$ cat config.mk
export PLATFORM = ihp-sg13g2
export DESIGN_NAME = clock_reset_sequencer
export DESIGN_NICKNAME = d
export VERILOG_FILES = /design/src/rtl/clock_reset_pkg.sv /design/src/rtl/sync_ff.sv /design/src/rtl/clock_reset_sequencer.sv
export SDC_FILE = /design/constraint.sdc
export NUM_CORES = 1
export LEC_CHECK = 0
export ABC_AREA = 1
export BUFFER_PORTS_ARGS = -buffer_cell sg13g2_buf_1
export CAP_MARGIN = 20
export CORE_UTILIZATION = 54
export CTS_CLUSTER_DIAMETER = 120
export DETAILED_ROUTE_END_ITERATION = 16
export GPL_TIMING_DRIVEN = 0
export HOLD_SLACK_MARGIN = 0.02
export PLACE_DENSITY_LB_ADDON = 0.2
export SYNTH_ARGS = -nofsm -noshare
export SYNTH_HDL_FRONTEND = slang
export SYNTH_HIERARCHICAL = 1
export SYNTH_SLANG_ARGS = --single-unit
$ cat constraint.sdc
create_clock -name clk_in -period 2.8 [get_ports clk_in]
set_input_delay 0.28 -clock clk_in [delete_from_list [all_inputs] [get_ports clk_in]]
set_output_delay 0.28 -clock clk_in [all_outputs]
set_load 0.02 [all_outputs]
$ cat src/rtl/clock_reset_pkg.sv
// clock_reset_pkg: shared state encoding and counter-width helper for the clock/reset sequencer.
package clock_reset_pkg;
  localparam int STATE_W = 3;
  typedef enum logic [STATE_W-1:0] {
    HOLD      = 3'd0,
    WAIT_LOCK = 3'd1,
    STABLE    = 3'd2,
    RUN       = 3'd3,
    FAULT     = 3'd4
  } seq_state_t;
  function automatic int cnt_w(input int n);
    return (n > 1) ? $clog2(n) : 1;
  endfunction
endpackage

$ cat src/rtl/sync_ff.sv
// sync_ff: multi-flop single-bit synchronizer with asynchronous active-low reset.
module sync_ff #(
  parameter int STAGES = 2
) (
  input  logic clk,
  input  logic rst_n,
  input  logic d,
  output logic q
);
  logic [STAGES-1:0] ff;
  always_ff @(posedge clk or negedge rst_n)
    if (!rst_n) ff <= '0;
    else ff <= {ff[STAGES-2:0], d};
  assign q = ff[STAGES-1];
endmodule

$ cat src/rtl/clock_reset_sequencer.sv
// clock_reset_sequencer: pulses MMCM reset, waits for debounced lock, releases pixel reset; retries then faults.
module clock_reset_sequencer
  import clock_reset_pkg::*;
#(
  parameter int RESET_HOLD_CYCLES   = 16,
  parameter int LOCK_TIMEOUT_CYCLES = 100000,
  parameter int STABLE_CYCLES       = 1024,
  parameter int MAX_RETRIES         = 4,
  parameter int SYNC_STAGES         = 2,
  localparam int RC_W               = cnt_w(MAX_RETRIES + 1)
) (
  input  logic               clk_in,
  input  logic               reset_n,
  input  logic               locked_in,
  input  logic               force_relock,
  input  logic               clear_fault,
  output logic               mmcm_reset,
  output logic               pixel_reset_n,
  output logic               ready,
  output logic               fault,
  output logic [RC_W-1:0]    retry_count,
  output logic [STATE_W-1:0] state
);
  localparam int HOLD_W = cnt_w(RESET_HOLD_CYCLES);
  localparam int TO_W   = cnt_w(LOCK_TIMEOUT_CYCLES);
  localparam int ST_W   = cnt_w(STABLE_CYCLES);
  localparam logic [HOLD_W-1:0] HOLD_LAST   = HOLD_W'(RESET_HOLD_CYCLES - 1);
  localparam logic [TO_W-1:0]   TO_LAST     = TO_W'(LOCK_TIMEOUT_CYCLES - 1);
  localparam logic [ST_W-1:0]   STABLE_LAST = ST_W'(STABLE_CYCLES - 1);
  localparam logic [RC_W-1:0]   RETRY_LAST  = RC_W'(MAX_RETRIES - 1);
  seq_state_t        cur, nxt;
  logic [HOLD_W-1:0] hold_cnt;
  logic [TO_W-1:0]   to_cnt;
  logic [ST_W-1:0]   stable_cnt;
  logic [RC_W-1:0]   retry_n;
  logic              lock_s, attempt, timeout, give_up, relock;
  sync_ff #(.STAGES(SYNC_STAGES)) u_lock_sync (
    .clk  (clk_in),
    .rst_n(reset_n),
    .d    (locked_in),
    .q    (lock_s)
  );
  assign attempt = cur == WAIT_LOCK || cur == STABLE;
  assign timeout = attempt && to_cnt == TO_LAST;
  assign give_up = timeout && retry_count == RETRY_LAST;
  // A relock request beats everything except the final give-up into FAULT.
  assign relock  = force_relock && cur != FAULT && !give_up;
  assign state   = cur;
  always_comb begin
    nxt     = cur;
    retry_n = retry_count;
    case (cur)
      HOLD:      nxt = hold_cnt == HOLD_LAST ? WAIT_LOCK : HOLD;
      WAIT_LOCK: nxt = lock_s ? STABLE : WAIT_LOCK;
      STABLE:    nxt = !lock_s ? WAIT_LOCK : (stable_cnt == STABLE_LAST ? RUN : STABLE);
      RUN:       nxt = lock_s ? RUN : HOLD;
      FAULT:     nxt = clear_fault ? HOLD : FAULT;
      default:   nxt = HOLD;
    endcase
    if ((cur == STABLE && nxt == RUN) || (cur == FAULT && clear_fault)) retry_n = '0;
    if (timeout) begin
      nxt     = give_up ? FAULT : HOLD;
      retry_n = retry_count + 1'b1;
    end
    if (relock) begin
      nxt     = HOLD;
      retry_n = retry_count;
    end
  end
  // Outputs are registered from the next state so they line up with the state register.
  always_ff @(posedge clk_in or negedge reset_n)
    if (!reset_n) begin
      cur           <= HOLD;
      hold_cnt      <= '0;
      to_cnt        <= '0;
      stable_cnt    <= '0;
      retry_count   <= '0;
      mmcm_reset    <= 1'b1;
      pixel_reset_n <= 1'b0;
      ready         <= 1'b0;
      fault         <= 1'b0;
    end else begin
      cur           <= nxt;
      hold_cnt      <= (cur == HOLD && nxt == HOLD && !relock) ? hold_cnt + 1'b1 : '0;
      to_cnt        <= (attempt && (nxt == WAIT_LOCK || nxt == STABLE)) ? to_cnt + 1'b1 : '0;
      stable_cnt    <= (cur == STABLE && nxt == STABLE) ? stable_cnt + 1'b1 : '0;
      retry_count   <= retry_n;
      mmcm_reset    <= nxt == HOLD || nxt == FAULT;
      pixel_reset_n <= nxt == RUN;
      ready         <= nxt == RUN;
      fault         <= nxt == FAULT;
    end
endmodule

## After elaboration in Yosys (flattened, before gate mapping)

Index checks and enable logic that the tools add are counted.

| operators by class | value |
|---|---|
| $add $sub $neg | 4 |
| equal/unequal tests | 14 |
| multiplexer cells | 15 |
| bitwise operators | 1 |
| reduce and logical (&&, ||, !) cells | 20 |

Operators by type and width:

| cell | count |
|---|---|
| $eq A3 B2 Y1 const B | 6 |
| $mux W3 | 6 |
| $add A17 B1 Y17 const B | 1 |
| $eq A17 B17 Y1 const B | 1 |
| $mux W17 | 1 |
| $pmux W3 S5 | 1 |
| $add A10 B1 Y10 const B | 1 |
| $eq A10 B10 Y1 const B | 1 |
| $logic_and A1 B1 Y1 | 10 |
| $mux W10 | 1 |
| $eq A3 B1 Y1 const B | 2 |
| $eq A3 B3 Y1 const B | 2 |
| $logic_not A3 Y1 | 2 |
| $mux W2 | 3 |
| $add A4 B1 Y4 const B | 1 |
| $eq A4 B4 Y1 const B | 1 |
| $logic_or A1 B1 Y1 | 4 |
| $mux W4 | 1 |
| $add A3 B1 Y3 const B | 1 |
| $ne A3 B3 Y1 const B | 1 |
| $logic_not A1 Y1 | 2 |
| $mux W1 | 2 |
| $reduce_and A2 Y1 | 1 |
| $reduce_bool A2 Y1 | 1 |
| $not A1 Y1 | 1 |

| word-level totals | value |
|---|---|
| bits in registers | 42 |
| input port bits | 5 |
| output and inout bits | 10 |

## Longest topological paths before layout

Gate-level depths: netlist of run 1.

| depth | value |
|---|---|
| word-level depth | 11 |
| mapped depth | 17 |
| mapped depth without buffers | 16 |

## Cells and area by module

The synthesis of run 1 kept the hierarchy.

By module, submodules not included:

| module | times used | cells an instance | area an instance (µm²) | sequential area each (µm²) |
|---|---|---|---|---|
| clock_reset_sequencer | 1 | 216 | 3,402.0 | 1,910.6 |
| sync_ff | 1 | 2 | 98.0 | 98.0 |

## Least setup slack after synthesis of run 1

OpenSTA, ideal clock, no wires.

| path | value |
|---|---|
| kind | reg-to-reg |
| from | register to_cnt[0] |
| to | register to_cnt[16] |
| arrival time | 1,271 ps |
| path slack | 1,410 ps |
| stages on the path, launching flop included | 10 |
| buffers on the path | 0 |
| path through | dfrbpq_1 nand2_2 nor3_2 nand4_1 nor3_2 nand4_1 nor3_2 nand3_1 nand2_1 nor2b_2 |

| on the way | value |
|---|---|
| longest elaborated chain between the ends | 10 |
| elaborated cells between the ends (all ways) | 14 |
| those cells by class | 1 x add/sub; 3 x eq/ne; 4 x mux; 6 x reduce/logical |

Ends and longest elaborated chain:

| item | RTL line | RTL |
|---|---|---|
| start, declared | clock_reset_sequencer.sv:33 | `logic [TO_W-1:0] to_cnt;` |
| start signal, assigned | clock_reset_sequencer.sv:85 | `to_cnt <= (attempt && (nxt == WAIT_LOCK \|\| nxt == STABLE)) ? to_cnt + 1'b1 : '0;` |
| $eq A17 B17 Y1 | clock_reset_sequencer.sv:44 | `assign timeout = attempt && to_cnt == TO_LAST;` |
| $logic_and A1 B1 Y1 | clock_reset_sequencer.sv:44 |  |
| $logic_and A1 B1 Y1 | clock_reset_sequencer.sv:45 | `assign give_up = timeout && retry_count == RETRY_LAST;` |
| $mux W3 / $logic_not A1 Y1 (equally long branches) | clock_reset_sequencer.sv:62, clock_reset_sequencer.sv:47 |  |
| $mux W3 / $logic_and A1 B1 Y1 (equally long branches) | clock_reset_sequencer.sv:61, clock_reset_sequencer.sv:47 |  |
| $mux W3 | clock_reset_sequencer.sv:65 | `if (relock) begin` |
| $eq A3 B1 Y1 / $eq A3 B2 Y1 (equally long branches) | clock_reset_sequencer.sv:85 |  |
| $logic_or A1 B1 Y1 | clock_reset_sequencer.sv:85 |  |
| $logic_and A1 B1 Y1 | clock_reset_sequencer.sv:85 |  |
| $mux W17 * | clock_reset_sequencer.sv:85 |  |

Mark *: on every way between the ends. The rest lies on a longest branch, timed or not.
A chain may end at the register's enable or synchronous reset.

## Worst setup path after layout of run 1

| path | value |
|---|---|
| from | register stable_cnt[0] |
| to | register to_cnt[14] |

| on the way | value |
|---|---|
| longest elaborated chain between the ends | 10 |
| elaborated cells between the ends (all ways) | 11 |
| those cells by class | 3 x eq/ne; 6 x mux; 2 x reduce/logical |

Ends and longest elaborated chain:

| item | RTL line | RTL |
|---|---|---|
| start, declared | clock_reset_sequencer.sv:34 | `logic [ST_W-1:0] stable_cnt;` |
| start signal, assigned | clock_reset_sequencer.sv:86 | `stable_cnt <= (cur == STABLE && nxt == STABLE) ? stable_cnt + 1'b1 : '0;` |
| $eq A10 B10 Y1 * | clock_reset_sequencer.sv:55 | `STABLE: nxt = !lock_s ? WAIT_LOCK : (stable_cnt == STABLE_LAST ? RUN : STABLE);` |
| $mux W1 * | clock_reset_sequencer.sv:55 |  |
| $mux W2 * | clock_reset_sequencer.sv:55 |  |
| $pmux W3 S5 * | clock_reset_sequencer.sv:52 | `case (cur)` |
| $mux W3 * | clock_reset_sequencer.sv:61 | `if (timeout) begin` |
| $mux W3 * | clock_reset_sequencer.sv:65 |  |
| $eq A3 B1 Y1 / $eq A3 B2 Y1 (equally long branches) | clock_reset_sequencer.sv:85 |  |
| $logic_or A1 B1 Y1 * | clock_reset_sequencer.sv:85 |  |
| $logic_and A1 B1 Y1 * | clock_reset_sequencer.sv:85 |  |
| $mux W17 * | clock_reset_sequencer.sv:85 |  |

Marks and branches as above.

==> qor.log, run 1 <==
qor: run_status.outcome complete, no violations
qor: floorplan.floorplan.tapcells 0
qor: grt.grtUsagemetal3 0.08541
qor: placement.postPlaceCellArea 0.003667 mm2
qor: finish.drive_above_1_share 0.1245
qor: grt.via_count_of_the_first_global_routing_pass 1389
qor: sta.fanout_violations 0
qor: sta.final.period_utilization 0.6444
qor: grt.busiest_layer Metal2
qor: grt.globalRouteTotalUtil 0.05403
qor: synth.leading_cell_types_by_total_area_after_synthesis sg13g2_dfrbpq_1 (57%), sg13g2_nor2_1 (8.5%), sg13g2_inv_1 (5.4%), sg13g2_nor3_1 (5.4%), sg13g2_nand2_1 (4.8%)
qor: sta.maxClockFrequency 554.2 MHz
qor: worst_setup_path.crit_path_end_kind register
qor: synth.synth_warnings 4
qor: clock_network.numClockSinks 41
qor: grt.largest_net_degree_at_the_start_of_global_routing 9
qor: synth.synth_seq_cells 41
qor: synth.avgSynthCellArea 16.05 um2
qor: pwr.ir_worst_vdd 1782 uV
qor: pwr.leakage 149.8 nW
qor: clock_network.clk-insertion-delay-late 0.23 ns
qor: detailed_routing.routed_wl 4807 um
qor: grt.grtUsagemetal4 0
qor: grt.global_route.usage.metal2 0.1373
qor: synth.yosysUniqueCellTypes 21
qor: finish.finish.instance_area 0.003836 mm2
qor: synth.synth_ff_type sg13g2_dfrbpq_1
qor: hold_path.whs_endpoint u_lock_sync/ff[0]$_DFF_PN0_
qor: worst_setup_path.critical_path_peak_fanout 8
qor: finish.nets 257
qor: worst_setup_path.worst_setup_path_start_kind register
qor: worst_setup_path.crit_required 2.89 ns
qor: sta.post_route_setup_tns 0 ns
qor: floorplan.core 0.006060 mm2
qor: sta.worst_slew_pin_slew 0.2247 ns
qor: sta.post-route-worst-setup-slack 0.9956 ns
qor: clock_network.setup_repair_bufs_after_cts 0
qor: sta.timing.final.setup_violations 0
qor: floorplan.initial_cell_density_of_the_core 0.5775
qor: sta.max_slew_margin 0.9104
qor: clock_network.worst_setup_hold_path_clk_slew 0.04 ns
qor: hold_path.worstHoldPathCells 1
qor: grt.grt_first_pass_wirelength 8100 um
qor: floorplan.floorplan.die_area 0.01334 mm2
qor: floorplan.die-width 115.5 um
qor: finish.filler_cell_count 326
qor: detailed_routing.vias_per_cell 5.463
qor: synth.synth_area_leader_cell sg13g2_dfrbpq_1
qor: pwr.seqPwrFrac 0.742
qor: sta.maxSlewViolCount 0
qor: hold_path.worst_hold_path_type input port to register
qor: detailed_routing.avgRoutedWirePerCell 18.70 um
qor: finish.combined_area_of_the_multi_input_logic_cells 0.001250 mm2
qor: worst_setup_path.crit-reg2reg-launch stable_cnt[0]$_DFF_PN0_
qor: floorplan.dieHeight 115.5 um
qor: worst_setup_path.reg2reg_slack 1.0 ns
qor: pwr.sw_frac_of_total 0.1381
qor: detailed_routing.detailroute.via_count 1404
qor: worst_setup_path.cp_data_arrival_time 1.89 ns
qor: sta.fin_skew 0.004248 ns
qor: worst_setup_path.worst-r2r-cell-count 17
qor: grt.antenna_found_initial 0
qor: synth.yosys.area.top_type_share 0.5739
qor: floorplan.number_of_rows_created_at_floorplan 20
qor: worst_setup_path.critical_path.reg2reg.endpoint to_cnt[14]$_DFF_PN0_
qor: placement.io_buffers 14
qor: finish.sequential_cell_area 0.002009 mm2
qor: pwr.power.combinational.fraction 0.014
qor: synth.synthCells 218
qor: clock_network.cts-buffers-inserted 9
qor: flow_run.max_cap_viol_count 0
qor: finish.syn_to_final_growth 9.590%
qor: placement.post_placement_worst_setup_slack 1.014 ns
qor: sta.timing_hold_violations_final 0
qor: pwr.power.share.clock 0.244
qor: detailed_routing.antenna_violating_nets_post_route 0
qor: floorplan.boundaryPins 15
qor: sta.clock_period_minus_final_worst_setup_slack 1.804 ns
qor: clock_network.cts.repair.resized 0
qor: detailed_routing.firstDrtPassIters 4
qor: worst_setup_path.worst-setup-path-type register to register
qor: synth.ys_top_cells_by_count sg13g2_dfrbpq_1 (41), sg13g2_nor2_1 (41), sg13g2_inv_1 (35)
qor: synth.fraction_of_the_yosys_area_taken_by_sequential_cells 0.5739
qor: placement.dp_hpwl 3645 um
qor: synth.postSynthNetCount 223
qor: clock_network.ctsLongestPathBuffers 2
qor: sta.rsz_0062_raised_after_global_routing false
qor: hold_path.holdCritStartpoint locked_in
qor: finish.antennaDiodeCount 0
qor: clock_network.postCtsHoldBufs 0
qor: detailed_routing.first_iter_violations 65
qor: clock_network.clock_tree_from_tritoncts built
qor: clock_network.htree_num_levels 3
qor: pwr.power.switching 0.0001478 W
qor: clock_network.clockRootBuffer sg13g2_buf_4
qor: pwr.cellPowerDensity 279.1 mW/mm2
qor: grt.global_route.overflow_total 0
qor: synth.synthesis.area 0.003500 mm2
qor: pwr.p_int 0.0009226 W
qor: placement.routabilityCongestion 0.4741
qor: detailed_routing.detail_route.drc_violations 0
[cell families (layout without fill, tap and decap cells)]
group / count (synthesis) / after routing / share of synthesized area
buf+inv: 40 / 79 / 0.06895
compound gates: 9 / 9 / 0.02488
xor+xnor: 1 / 1 / 0.004147
flops: 41 / 41 / 0.5739
simple gates: 127 / 127 / 0.3281
[layer usage]
layer | wire [um] | share of wire | vias up
Metal5 | 0 | 0 | -
Metal4 | 21 | 0.0044 | 0
Metal3 | 2058 | 0.43 | 8
Metal2 | 2727 | 0.57 | 598
Metal1 | - | - | 798
[layout by cell type, fill, tap and decap left out]
cell type / Yosys / final
sg13g2_inv_1: 35 / 42
sg13g2_buf_4: 2 / 11
sg13g2_nor2_1: 41 / 41
sg13g2_a221oi_1: 1 / 1
sg13g2_nand2b_1: 4 / 4
sg13g2_nand3_1: 5 / 5
sg13g2_a21oi_1: 3 / 3
sg13g2_dfrbpq_1: 41 / 41
sg13g2_nor3_1: 21 / 21
sg13g2_and2_1: 1 / 1
sg13g2_nor2b_1: 3 / 3
sg13g2_nor3_2: 9 / 9
sg13g2_nand3b_1: 1 / 1
sg13g2_nand4_1: 6 / 6
sg13g2_o21ai_1: 5 / 5
sg13g2_nand2_1: 23 / 23
sg13g2_nor2b_2: 5 / 5
sg13g2_nor4_1: 1 / 1
sg13g2_xnor2_1: 1 / 1
sg13g2_nand2_2: 7 / 7
sg13g2_buf_1: 3 / 26
[how the worst max path moves through the flow]
stage / start / end / cells past startpoint
floorplan: to_cnt[0]$_DFF_PN0_ / to_cnt[16]$_DFF_PN0_ / 9
global placement: to_cnt[0]$_DFF_PN0_ / to_cnt[16]$_DFF_PN0_ / 9
detailed placement: stable_cnt[0]$_DFF_PN0_ / to_cnt[14]$_DFF_PN0_ / 17
CTS: stable_cnt[0]$_DFF_PN0_ / to_cnt[14]$_DFF_PN0_ / 17
global route: to_cnt[11]$_DFF_PN0_ / to_cnt[11]$_DFF_PN0_ / 12
finish: stable_cnt[0]$_DFF_PN0_ / to_cnt[14]$_DFF_PN0_ / 17
[power by group through the flow]
stage	Combinational [W]	Sequential, W	Clock, W
detailed placement	0.0000154	0.000805	0
CTS	0.0000156	0.000794	0.000270
finish	0.0000153	0.000795	0.000261
global placement	0.0000128	0.000805	0
floorplan	0.00000383	0.000805	0
global route	0.0000176	0.000794	0.000289
[per-stage QoR]
step	hold WS (ns)	total power, W	cells	util
global placement	0.1860	0.0008182	232	0.5943
global route	0.1090	0.001101	257	0.6329
detailed placement	0.1858	0.0008201	241	0.6051
floorplan	0.1836	0.0008086	218	-
finish	0.1330	0.001071	257	0.6329
CTS	0.1227	0.001079	257	0.6329
[worst max-delay path: stages (launching register included)]
cell             delay (ns)
sg13g2_dfrbpq_1        0.21
sg13g2_nand2_2         0.06
sg13g2_nor2b_2         0.08
sg13g2_nand2_2         0.06
sg13g2_nor2b_2         0.08
sg13g2_nand2_2         0.07
sg13g2_nor2b_2         0.08
sg13g2_nand2_2         0.07
sg13g2_nor2b_2         0.09
sg13g2_nand2_1         0.08
sg13g2_nand2_1         0.10
sg13g2_nand2_2         0.09
sg13g2_nand2_2         0.04
sg13g2_nand3_1         0.08
sg13g2_buf_4           0.11
sg13g2_buf_4           0.08
sg13g2_buf_1           0.17
sg13g2_nor3_1          0.11
[state kept, by name, summed over array words and instances, names as in the netlist]
name            flops
hold_cnt            4
to_cnt             17
mmcm_reset          1
stable_cnt         10
u_lock_sync/ff      2
retry_count         3
ready               1
state               3
[layout make-up]
type / count / area share
plain buffers: 5 / 0.01325
multi-input cells: 137 / 0.3259
repair buffers: 23 / 0.04352
flip-flops and latches: 41 / 0.5237
inverters: 35 / 0.04967
clock buffers: 9 / 0.03406
clock inverters: 7 / 0.009934
Note: power is estimated with default switching activity, not from simulation.
==> inputs of run 2 (changes only) <==
- clock period: 2.8 -> 1.9 ns (I/O delays scaled with it)
==> run 2 against run 1 <==
  * Sequential cell count did not move
  * Die area did not move
  * Non-clock buffer count rose by 4
  * Critical path depth fell by 7
  * Combinational power rose by 54%
  * Global-route usage did not move
  * Clock skew barely moved
  * Power rose by 48%
  * Largest power group unchanged
==> qor.log, run 2 (synthesized netlist as in run 1, its figures left out) <==
qor: run_status.outcome complete, no violations
qor: detailed_routing.metal3_wirelength 2081 um [+1.1%]
qor: finish.mostFrequentLayoutCell sg13g2_inv_1
qor: finish.syn_to_final_growth 11.04%
qor: detailed_routing.metal4RoutedLength 32 um [+52%]
qor: detailed_routing.highest_layer Metal4
qor: clock_network.clock_tree_from_tritoncts built
qor: pwr.ir_worst_vdd 2627 uV [+47%]
qor: finish.finish.instance_area 0.003886 mm2 [+1.3%]
qor: detailed_routing.avgRoutedWirePerCell 18.68 um [-0.14%]
qor: finish.antennaDiodeCount 0 [unchanged]
qor: floorplan.floorplan.tapcells 0 [unchanged]
qor: worst_setup_path.critical_path.cell_chain nand2_2, nor3_2, nand4_1, nor3_2, nand4_1, buf_2, nor3_2, nand3_1, nand2_1, nor2b_2
qor: grt.globalRouteTotalUtil 0.05403 [unchanged]
qor: grt.largest_net_degree_at_the_start_of_global_routing 9 [unchanged]
qor: grt.antenna_found_initial 0 [unchanged]
qor: worst_setup_path.crit_required 2.01 ns [-0.88 ns]
qor: clock_network.htree_num_levels 3 [unchanged]
qor: placement.routabilityCongestion 0.4741 [unchanged]
qor: clock_network.numClockSinks 41 [unchanged]
qor: placement.dp_hpwl 3645 um [unchanged]
qor: floorplan.core 0.006060 mm2 [unchanged]
qor: sta.timing_hold_violations_final 0 [unchanged]
qor: worst_setup_path.critPathMaxStageDelay 0.21 ns [about the same]
qor: finish.largest_reg_flops 17 [unchanged]
qor: floorplan.initial_cell_density_of_the_core 0.5775 [unchanged]
qor: pwr.cellPowerDensity 406.5 mW/mm2 [+46%]
qor: grt.grt_first_pass_wirelength 8100 um [unchanged]
qor: worst_setup_path.critical-path-slowest-cell sg13g2_dfrbpq_1
qor: sta.worst_slew_pin_slew 0.2250 ns [+0.0003078 ns]
qor: worst_setup_path.path_delay_family simple AND/OR/NAND/NOR gates
qor: grt.global_route.overflow_total 0 [unchanged]
qor: sta.final.period_utilization 0.8862 [+0.2417]
qor: clock_network.cts-buffers-inserted 9 [unchanged]
qor: detailed_routing.firstDrtPassIters 4 [unchanged]
qor: sta.fanout_violations 0 [unchanged]
qor: detailed_routing.detailroute.via_count 1419 [+1.1%]
qor: pwr.leakage 146.6 nW [-2.2%]
qor: placement.postPlaceCellArea 0.003667 mm2 [unchanged]
qor: finish.nets 261 [+1.6%]
qor: sta.post_route_setup_tns 0 ns [unchanged]
qor: placement.post_placement_worst_setup_slack 0.1136 ns [-0.9000 ns]
qor: sta.max_slew_margin 0.9103 [about the same]
qor: worst_setup_path.critPathBufInv 1 [-2]
qor: detailed_routing.antenna_violating_nets_post_route 0 [unchanged]
qor: detailed_routing.vias_per_cell 5.437 [-0.48%]
qor: sta.maxClockFrequency 593.9 MHz [+7.2%]
qor: floorplan.floorplan.die_area 0.01334 mm2 [unchanged]
qor: floorplan.dieHeight 115.5 um [unchanged]
qor: clock_network.clk-insertion-delay-late 0.23 ns [about the same]
qor: clock_network.ctsLongestPathBuffers 2 [unchanged]
qor: grt.via_count_of_the_first_global_routing_pass 1389 [unchanged]
qor: placement.io_buffers 14 [unchanged]
qor: worst_setup_path.cp_data_arrival_time 1.80 ns [-0.09 ns]
qor: sta.maxSlewViolCount 0 [unchanged]
qor: detailed_routing.detail_route.drc_violations 0 [unchanged]
qor: sta.rsz_0062_raised_after_global_routing false
qor: sta.clock_period_minus_final_worst_setup_slack 1.684 ns [-0.1207 ns]
qor: worst_setup_path.crit_path_end_kind register
qor: detailed_routing.routed_wl 4875 um [+1.4%]
qor: sta.timing.final.setup_violations 0 [unchanged]
qor: sta.fin_skew 0.004297 ns [+0.00004867 ns]
qor: worst_setup_path.worst_setup_path_start_kind register
qor: floorplan.die-width 115.5 um [unchanged]
qor: clock_network.worst_setup_hold_path_clk_slew 0.04 ns [about the same]
qor: sta.hold-worst-slack 0.1196 ns [-0.01344 ns]
qor: worst_setup_path.critical_path_peak_fanout 5 [-3]
qor: flow_run.max_cap_viol_count 0 [unchanged]
qor: pwr.power 0.001580 W [+48%]
qor: detailed_routing.first_iter_violations 50 [-23%]
qor: worst_setup_path.worst-setup-path-type register to register
qor: hold_path.worst_hold_path_type input port to register
qor: floorplan.boundaryPins 15 [unchanged]
qor: clock_network.clockRootBuffer sg13g2_buf_4
qor: finish.largestRegisters to_cnt x17, stable_cnt x10, hold_cnt x4
qor: floorplan.number_of_rows_created_at_floorplan 20 [unchanged]
qor: finish.drive_above_1_share 0.1341 [+0.009586]
qor: finish.mostFrequentLayoutCells sg13g2_inv_1 (42), sg13g2_nor2_1 (41), sg13g2_dfrbpq_1 (41)
qor: worst_setup_path.critical_path.most_common_cell sg13g2_nor3_2
qor: finish.largest-register to_cnt
qor: sta.post-route-worst-setup-slack 0.2163 ns [-0.7793 ns]
qor: detailed_routing.wl_metal2 2761 um [+1.2%]
## run 2: cell types whose count changed in the layout (fill, tap and decap cells not counted)
cell                  change
sg13g2_nand2_1            -1
sg13g2_buf_2              +1
sg13g2_nand2_2            +1
sg13g2_dlygate4sd3_1      +1
sg13g2_buf_4              +1
sg13g2_buf_1              +1
## run 2: path summary, 6_finish.rpt
kind | startpoint | end | cells past startpoint | slack, ns
setup / recovery | to_cnt[0]$_DFF_PN0_ | to_cnt[16]$_DFF_PN0_ | 10 | 0.22
hold / removal | clear_fault | state[2]$_DFF_PN0_ | 2 | 0.12
setup reg to reg | to_cnt[0]$_DFF_PN0_ | to_cnt[16]$_DFF_PN0_ | 10 | 0.22
hold reg to reg | u_lock_sync/ff[0]$_DFF_PN0_ | u_lock_sync/ff[1]$_DFF_PN0_ | 0 | 0.20
max in group asynchronous | reset_n | to_cnt[1]$_DFF_PN0_ | 4 | 1.18
min in group asynchronous | reset_n | stable_cnt[8]$_DFF_PN0_ | 3 | 0.42
## run 2: report_power, final
group          internal (W)  switching [W]
Sequential          0.00117     0.00000213
Combinational    0.00000700      0.0000166
Clock              0.000185       0.000200
## run 2: area by class of cell
type | instances | area, um2
Buffer | 5 | 50.80
Clock inverter | 7 | 38.10
Timing Repair Buffer | 27 | 214.1
Sequential cell | 41 | 2009
Clock buffer | 9 | 130.6
Fill cell | 327 | 2174
Multi-Input combinational cell | 137 | 1254
Inverter | 35 | 190.5
## run 2: worst reg2reg max path: cells and delay by family (launching register included)
family | cells | stage delay (ns)
DFF | 1 | 0.21
buffers and inverters | 1 | 0.12
and+or+nand+nor | 9 | 1.25
## run 2: metal layers
layer,vias to the layer above,GRT usage
Metal4,0,0
Metal1,806,-
Metal2,602,0.1373
Metal5,-,0
Metal3,11,0.08541
## run 2: per-stage QoR
step	std cells	utilization
floorplan	218	-
global placement	232	0.5943
detailed placement	241	0.6051
CTS	257	0.6329
global route	261	0.6413
finish	261	0.6413
## run 2: what timing repair did
item                                    CTS  global route
setup buffers                             0             3
hold endpoints to repair                  0             1
hold buffers                              0             1
endpoints found under the setup margin    0            10
gates resized for setup                   0             3
==> inputs of run 3 (changes only) <==
- CORE_UTILIZATION: 54 -> 30
==> run 3 against run 2 <==
  * Maximum frequency up 0.83%
  * Count of clock-buffer cells in the layout unchanged
  * Sequential share of layout area up 0.27 points
  * Highest routed layer unchanged
  * Sequential cell count unchanged
  * Die area up 53%
  * Register-to-register slack about the same
  * Largest power group unchanged
  * Utilization down 30 points
  * Final cell count down 0.77%
  * Largest cell class unchanged
  * Critical path type unchanged
==> qor.log, run 3 (synthesized netlist as in run 1, its figures left out) <==
qor: finish.syn_to_final_growth 10.47%
qor: worst_setup_path.critical_path.most_common_cell sg13g2_nand2_2
qor: worst_setup_path.critical_path_peak_fanout 8 [+3]
qor: placement.dp_hpwl 3757 um [+3.0%]
qor: detailed_routing.vias_per_cell 5.525 [+1.6%]
qor: worst_setup_path.critical_path.cell_chain nand2_2, nor2b_2, nand2_2, nor2b_2, nand2_2, nor2b_2, nand2_2, nor2b_2, nand2_1, nand2_1, nand2_2, nand2_2, nand3_1, buf_4, buf_4, buf_4, nor3_1
qor: floorplan.boundaryPins 15 [unchanged]
qor: flow_run.max_cap_viol_count 0 [unchanged]
qor: worst_setup_path.critPathBufInv 3 [+2]
qor: grt.via_count_of_the_first_global_routing_pass 1517 [+9.2%]
qor: sta.worst_slew_pin_slew 0.2326 ns [+0.007591 ns]
qor: floorplan.die-width 143.0 um [+24%]
qor: finish.antennaDiodeCount 0 [unchanged]
qor: clock_network.numClockSinks 41 [unchanged]
qor: floorplan.floorplan.die_area 0.02045 mm2 [+53%]
qor: detailed_routing.detailroute.via_count 1431 [+0.85%]
qor: detailed_routing.firstDrtPassIters 4 [unchanged]
qor: sta.hold-worst-slack 0.1234 ns [+0.003791 ns]
qor: detailed_routing.avgRoutedWirePerCell 19.39 um [+3.8%]
qor: clock_network.clock_tree_from_tritoncts built
qor: worst_setup_path.path_delay_family simple AND/OR/NAND/NOR gates
qor: detailed_routing.detail_route.drc_violations 0 [unchanged]
qor: placement.routabilityCongestion 0.4539 [-4.3%]
qor: clock_network.htree_num_levels 3 [unchanged]
qor: finish.largestRegisters to_cnt x17, stable_cnt x10, hold_cnt x4
qor: sta.maxSlewViolCount 0 [unchanged]
qor: sta.rsz_0062_raised_after_global_routing false
qor: detailed_routing.wl_metal2 2668 um [-3.4%]
qor: finish.largest-register to_cnt
qor: sta.fin_skew 0.004800 ns [+0.0005037 ns]
qor: pwr.power 0.001580 W [about the same]
qor: clock_network.clk-insertion-delay-late 0.23 ns [about the same]
qor: pwr.leakage 476.9 nW [+230%]
qor: grt.largest_net_degree_at_the_start_of_global_routing 9 [unchanged]
qor: worst_setup_path.critical-path-slowest-cell sg13g2_dfrbpq_1
qor: sta.max_slew_margin 0.9072 [-0.003028]
qor: detailed_routing.routed_wl 5021 um [+3.0%]
qor: finish.filler_cell_count 763 [+130%]
qor: detailed_routing.first_iter_violations 52 [+4.0%]
qor: detailed_routing.antenna_violating_nets_post_route 0 [unchanged]
qor: pwr.ir_worst_vdd 3306 uV [+26%]
qor: sta.final.period_utilization 0.8789 [-0.007293]
qor: finish.drive_above_1_share 0.1274 [-0.006686]
qor: sta.clock_period_minus_final_worst_setup_slack 1.670 ns [-0.01386 ns]
qor: sta.timing.final.setup_violations 0 [unchanged]
qor: finish.largest_reg_flops 17 [unchanged]
qor: grt.antenna_found_initial 0 [unchanged]
qor: grt.globalRouteTotalUtil 0.03842 [-0.01561]
qor: clock_network.ctsLongestPathBuffers 2 [unchanged]
qor: finish.mostFrequentLayoutCells sg13g2_inv_1 (42), sg13g2_nor2_1 (41), sg13g2_dfrbpq_1 (41)
qor: sta.maxClockFrequency 598.9 MHz [+0.83%]
qor: placement.io_buffers 14 [unchanged]
qor: worst_setup_path.cp_data_arrival_time 1.77 ns [-0.03 ns]
qor: worst_setup_path.crit_path_end_kind register
qor: floorplan.dieHeight 143.0 um [+24%]
qor: detailed_routing.metal3_wirelength 2350 um [+13%]
qor: detailed_routing.metal4RoutedLength 2 um [-94%]
qor: pwr.cellPowerDensity 408.6 mW/mm2 [+0.50%]
qor: sta.timing_hold_violations_final 0 [unchanged]
qor: grt.global_route.overflow_total 0 [unchanged]
qor: clock_network.clockRootBuffer sg13g2_buf_4
qor: floorplan.core 0.01138 mm2 [+88%]
qor: sta.post_route_setup_tns 0 ns [unchanged]
qor: clock_network.cts-buffers-inserted 9 [unchanged]
qor: finish.mostFrequentLayoutCell sg13g2_inv_1
qor: clock_network.worst_setup_hold_path_clk_slew 0.05 ns [about the same]
qor: finish.nets 259 [-0.77%]
qor: floorplan.number_of_rows_created_at_floorplan 28 [+40%]
qor: sta.fanout_violations 0 [unchanged]
qor: worst_setup_path.worst_setup_path_start_kind register
qor: grt.grt_first_pass_wirelength 8524 um [+5.2%]
qor: worst_setup_path.worst-setup-path-type register to register
qor: hold_path.worst_hold_path_type input port to register
qor: floorplan.initial_cell_density_of_the_core 0.3076 [-0.2700]
qor: worst_setup_path.critPathMaxStageDelay 0.21 ns [about the same]
qor: run_status.outcome complete, no violations
qor: floorplan.floorplan.tapcells 0 [unchanged]
qor: worst_setup_path.crit_required 2.00 ns [about the same]
==> run 3: worst register-to-register path: cells and delay by family (launching register included) <==
family        cells  stage delay [ns]
flops             1             0.21
buf+inv           3             0.30
simple gates     14             1.03
==> run 3: report_power, final <==
group / internal (W) / total [W] / switching, W
sequential: 0.00117 / 0.00117 / 0.00000193
clock: 0.000185 / 0.000385 / 0.000200
combinational: 0.00000700 / 0.0000238 / 0.0000167
==> run 3: final cells by class <==
class	count	area, um2	area share
Clock buffer	9	130.6	0.03379
Buffer	5	50.80	0.01314
Clock inverter	7	38.10	0.009855
Sequential cell	41	2009	0.5195
Multi-Input combinational cell	137	1250	0.3233
Inverter	35	190.5	0.04927
Timing Repair Buffer	25	197.8	0.05115
==> run 3: per-stage QoR <==
| stage | std cells | utilization | setup slack (ns) | cell area [um2] |
|---|---|---|---|---|
| floorplan | 218 | - | 0.5105 | 3500 |
| CTS | 257 | 0.3371 | 0.01915 | 3836 |
| global route | 259 | 0.3398 | 0.01021 | 3866 |
| finish | 259 | 0.3398 | 0.2301 | 3866 |
| global placement | 232 | 0.3165 | 0.2018 | 3602 |
| detailed placement | 241 | 0.3222 | 0.04359 | 3667 |
==> run 3: worst paths after layout <==
path / start / to / slack [ns] / cells after the start
max: stable_cnt[0]$_DFF_PN0_ / to_cnt[12]$_DFF_PN0_ / 0.23 / 17
min: clear_fault / state[2]$_DFF_PN0_ / 0.12 / 2
max reg2reg: stable_cnt[0]$_DFF_PN0_ / to_cnt[12]$_DFF_PN0_ / 0.23 / 17
min reg2reg: u_lock_sync/ff[0]$_DFF_PN0_ / u_lock_sync/ff[1]$_DFF_PN0_ / 0.20 / 0
max in group asynchronous: reset_n / hold_cnt[1]$_DFF_PN0_ / 1.14 / 4
min in group asynchronous: reset_n / to_cnt[6]$_DFF_PN0_ / 0.31 / 2
==> run 3: metal layers <==
layer | up-vias | part of all wire | global-route usage
Metal1 | 801 | - | -
Metal2 | 628 | 0.53 | 0.08871
Metal3 | 2 | 0.47 | 0.06717
Metal4 | 0 | 0.00040 | 0
Metal5 | - | 0 | 0
==> run 3: repair_timing <==
action,4_1_cts,5_1_grt
resized for setup,0,2
setup endpoints to repair,0,8
hold endpoints to repair,0,1
hold buffers,0,1
setup buffers,0,1
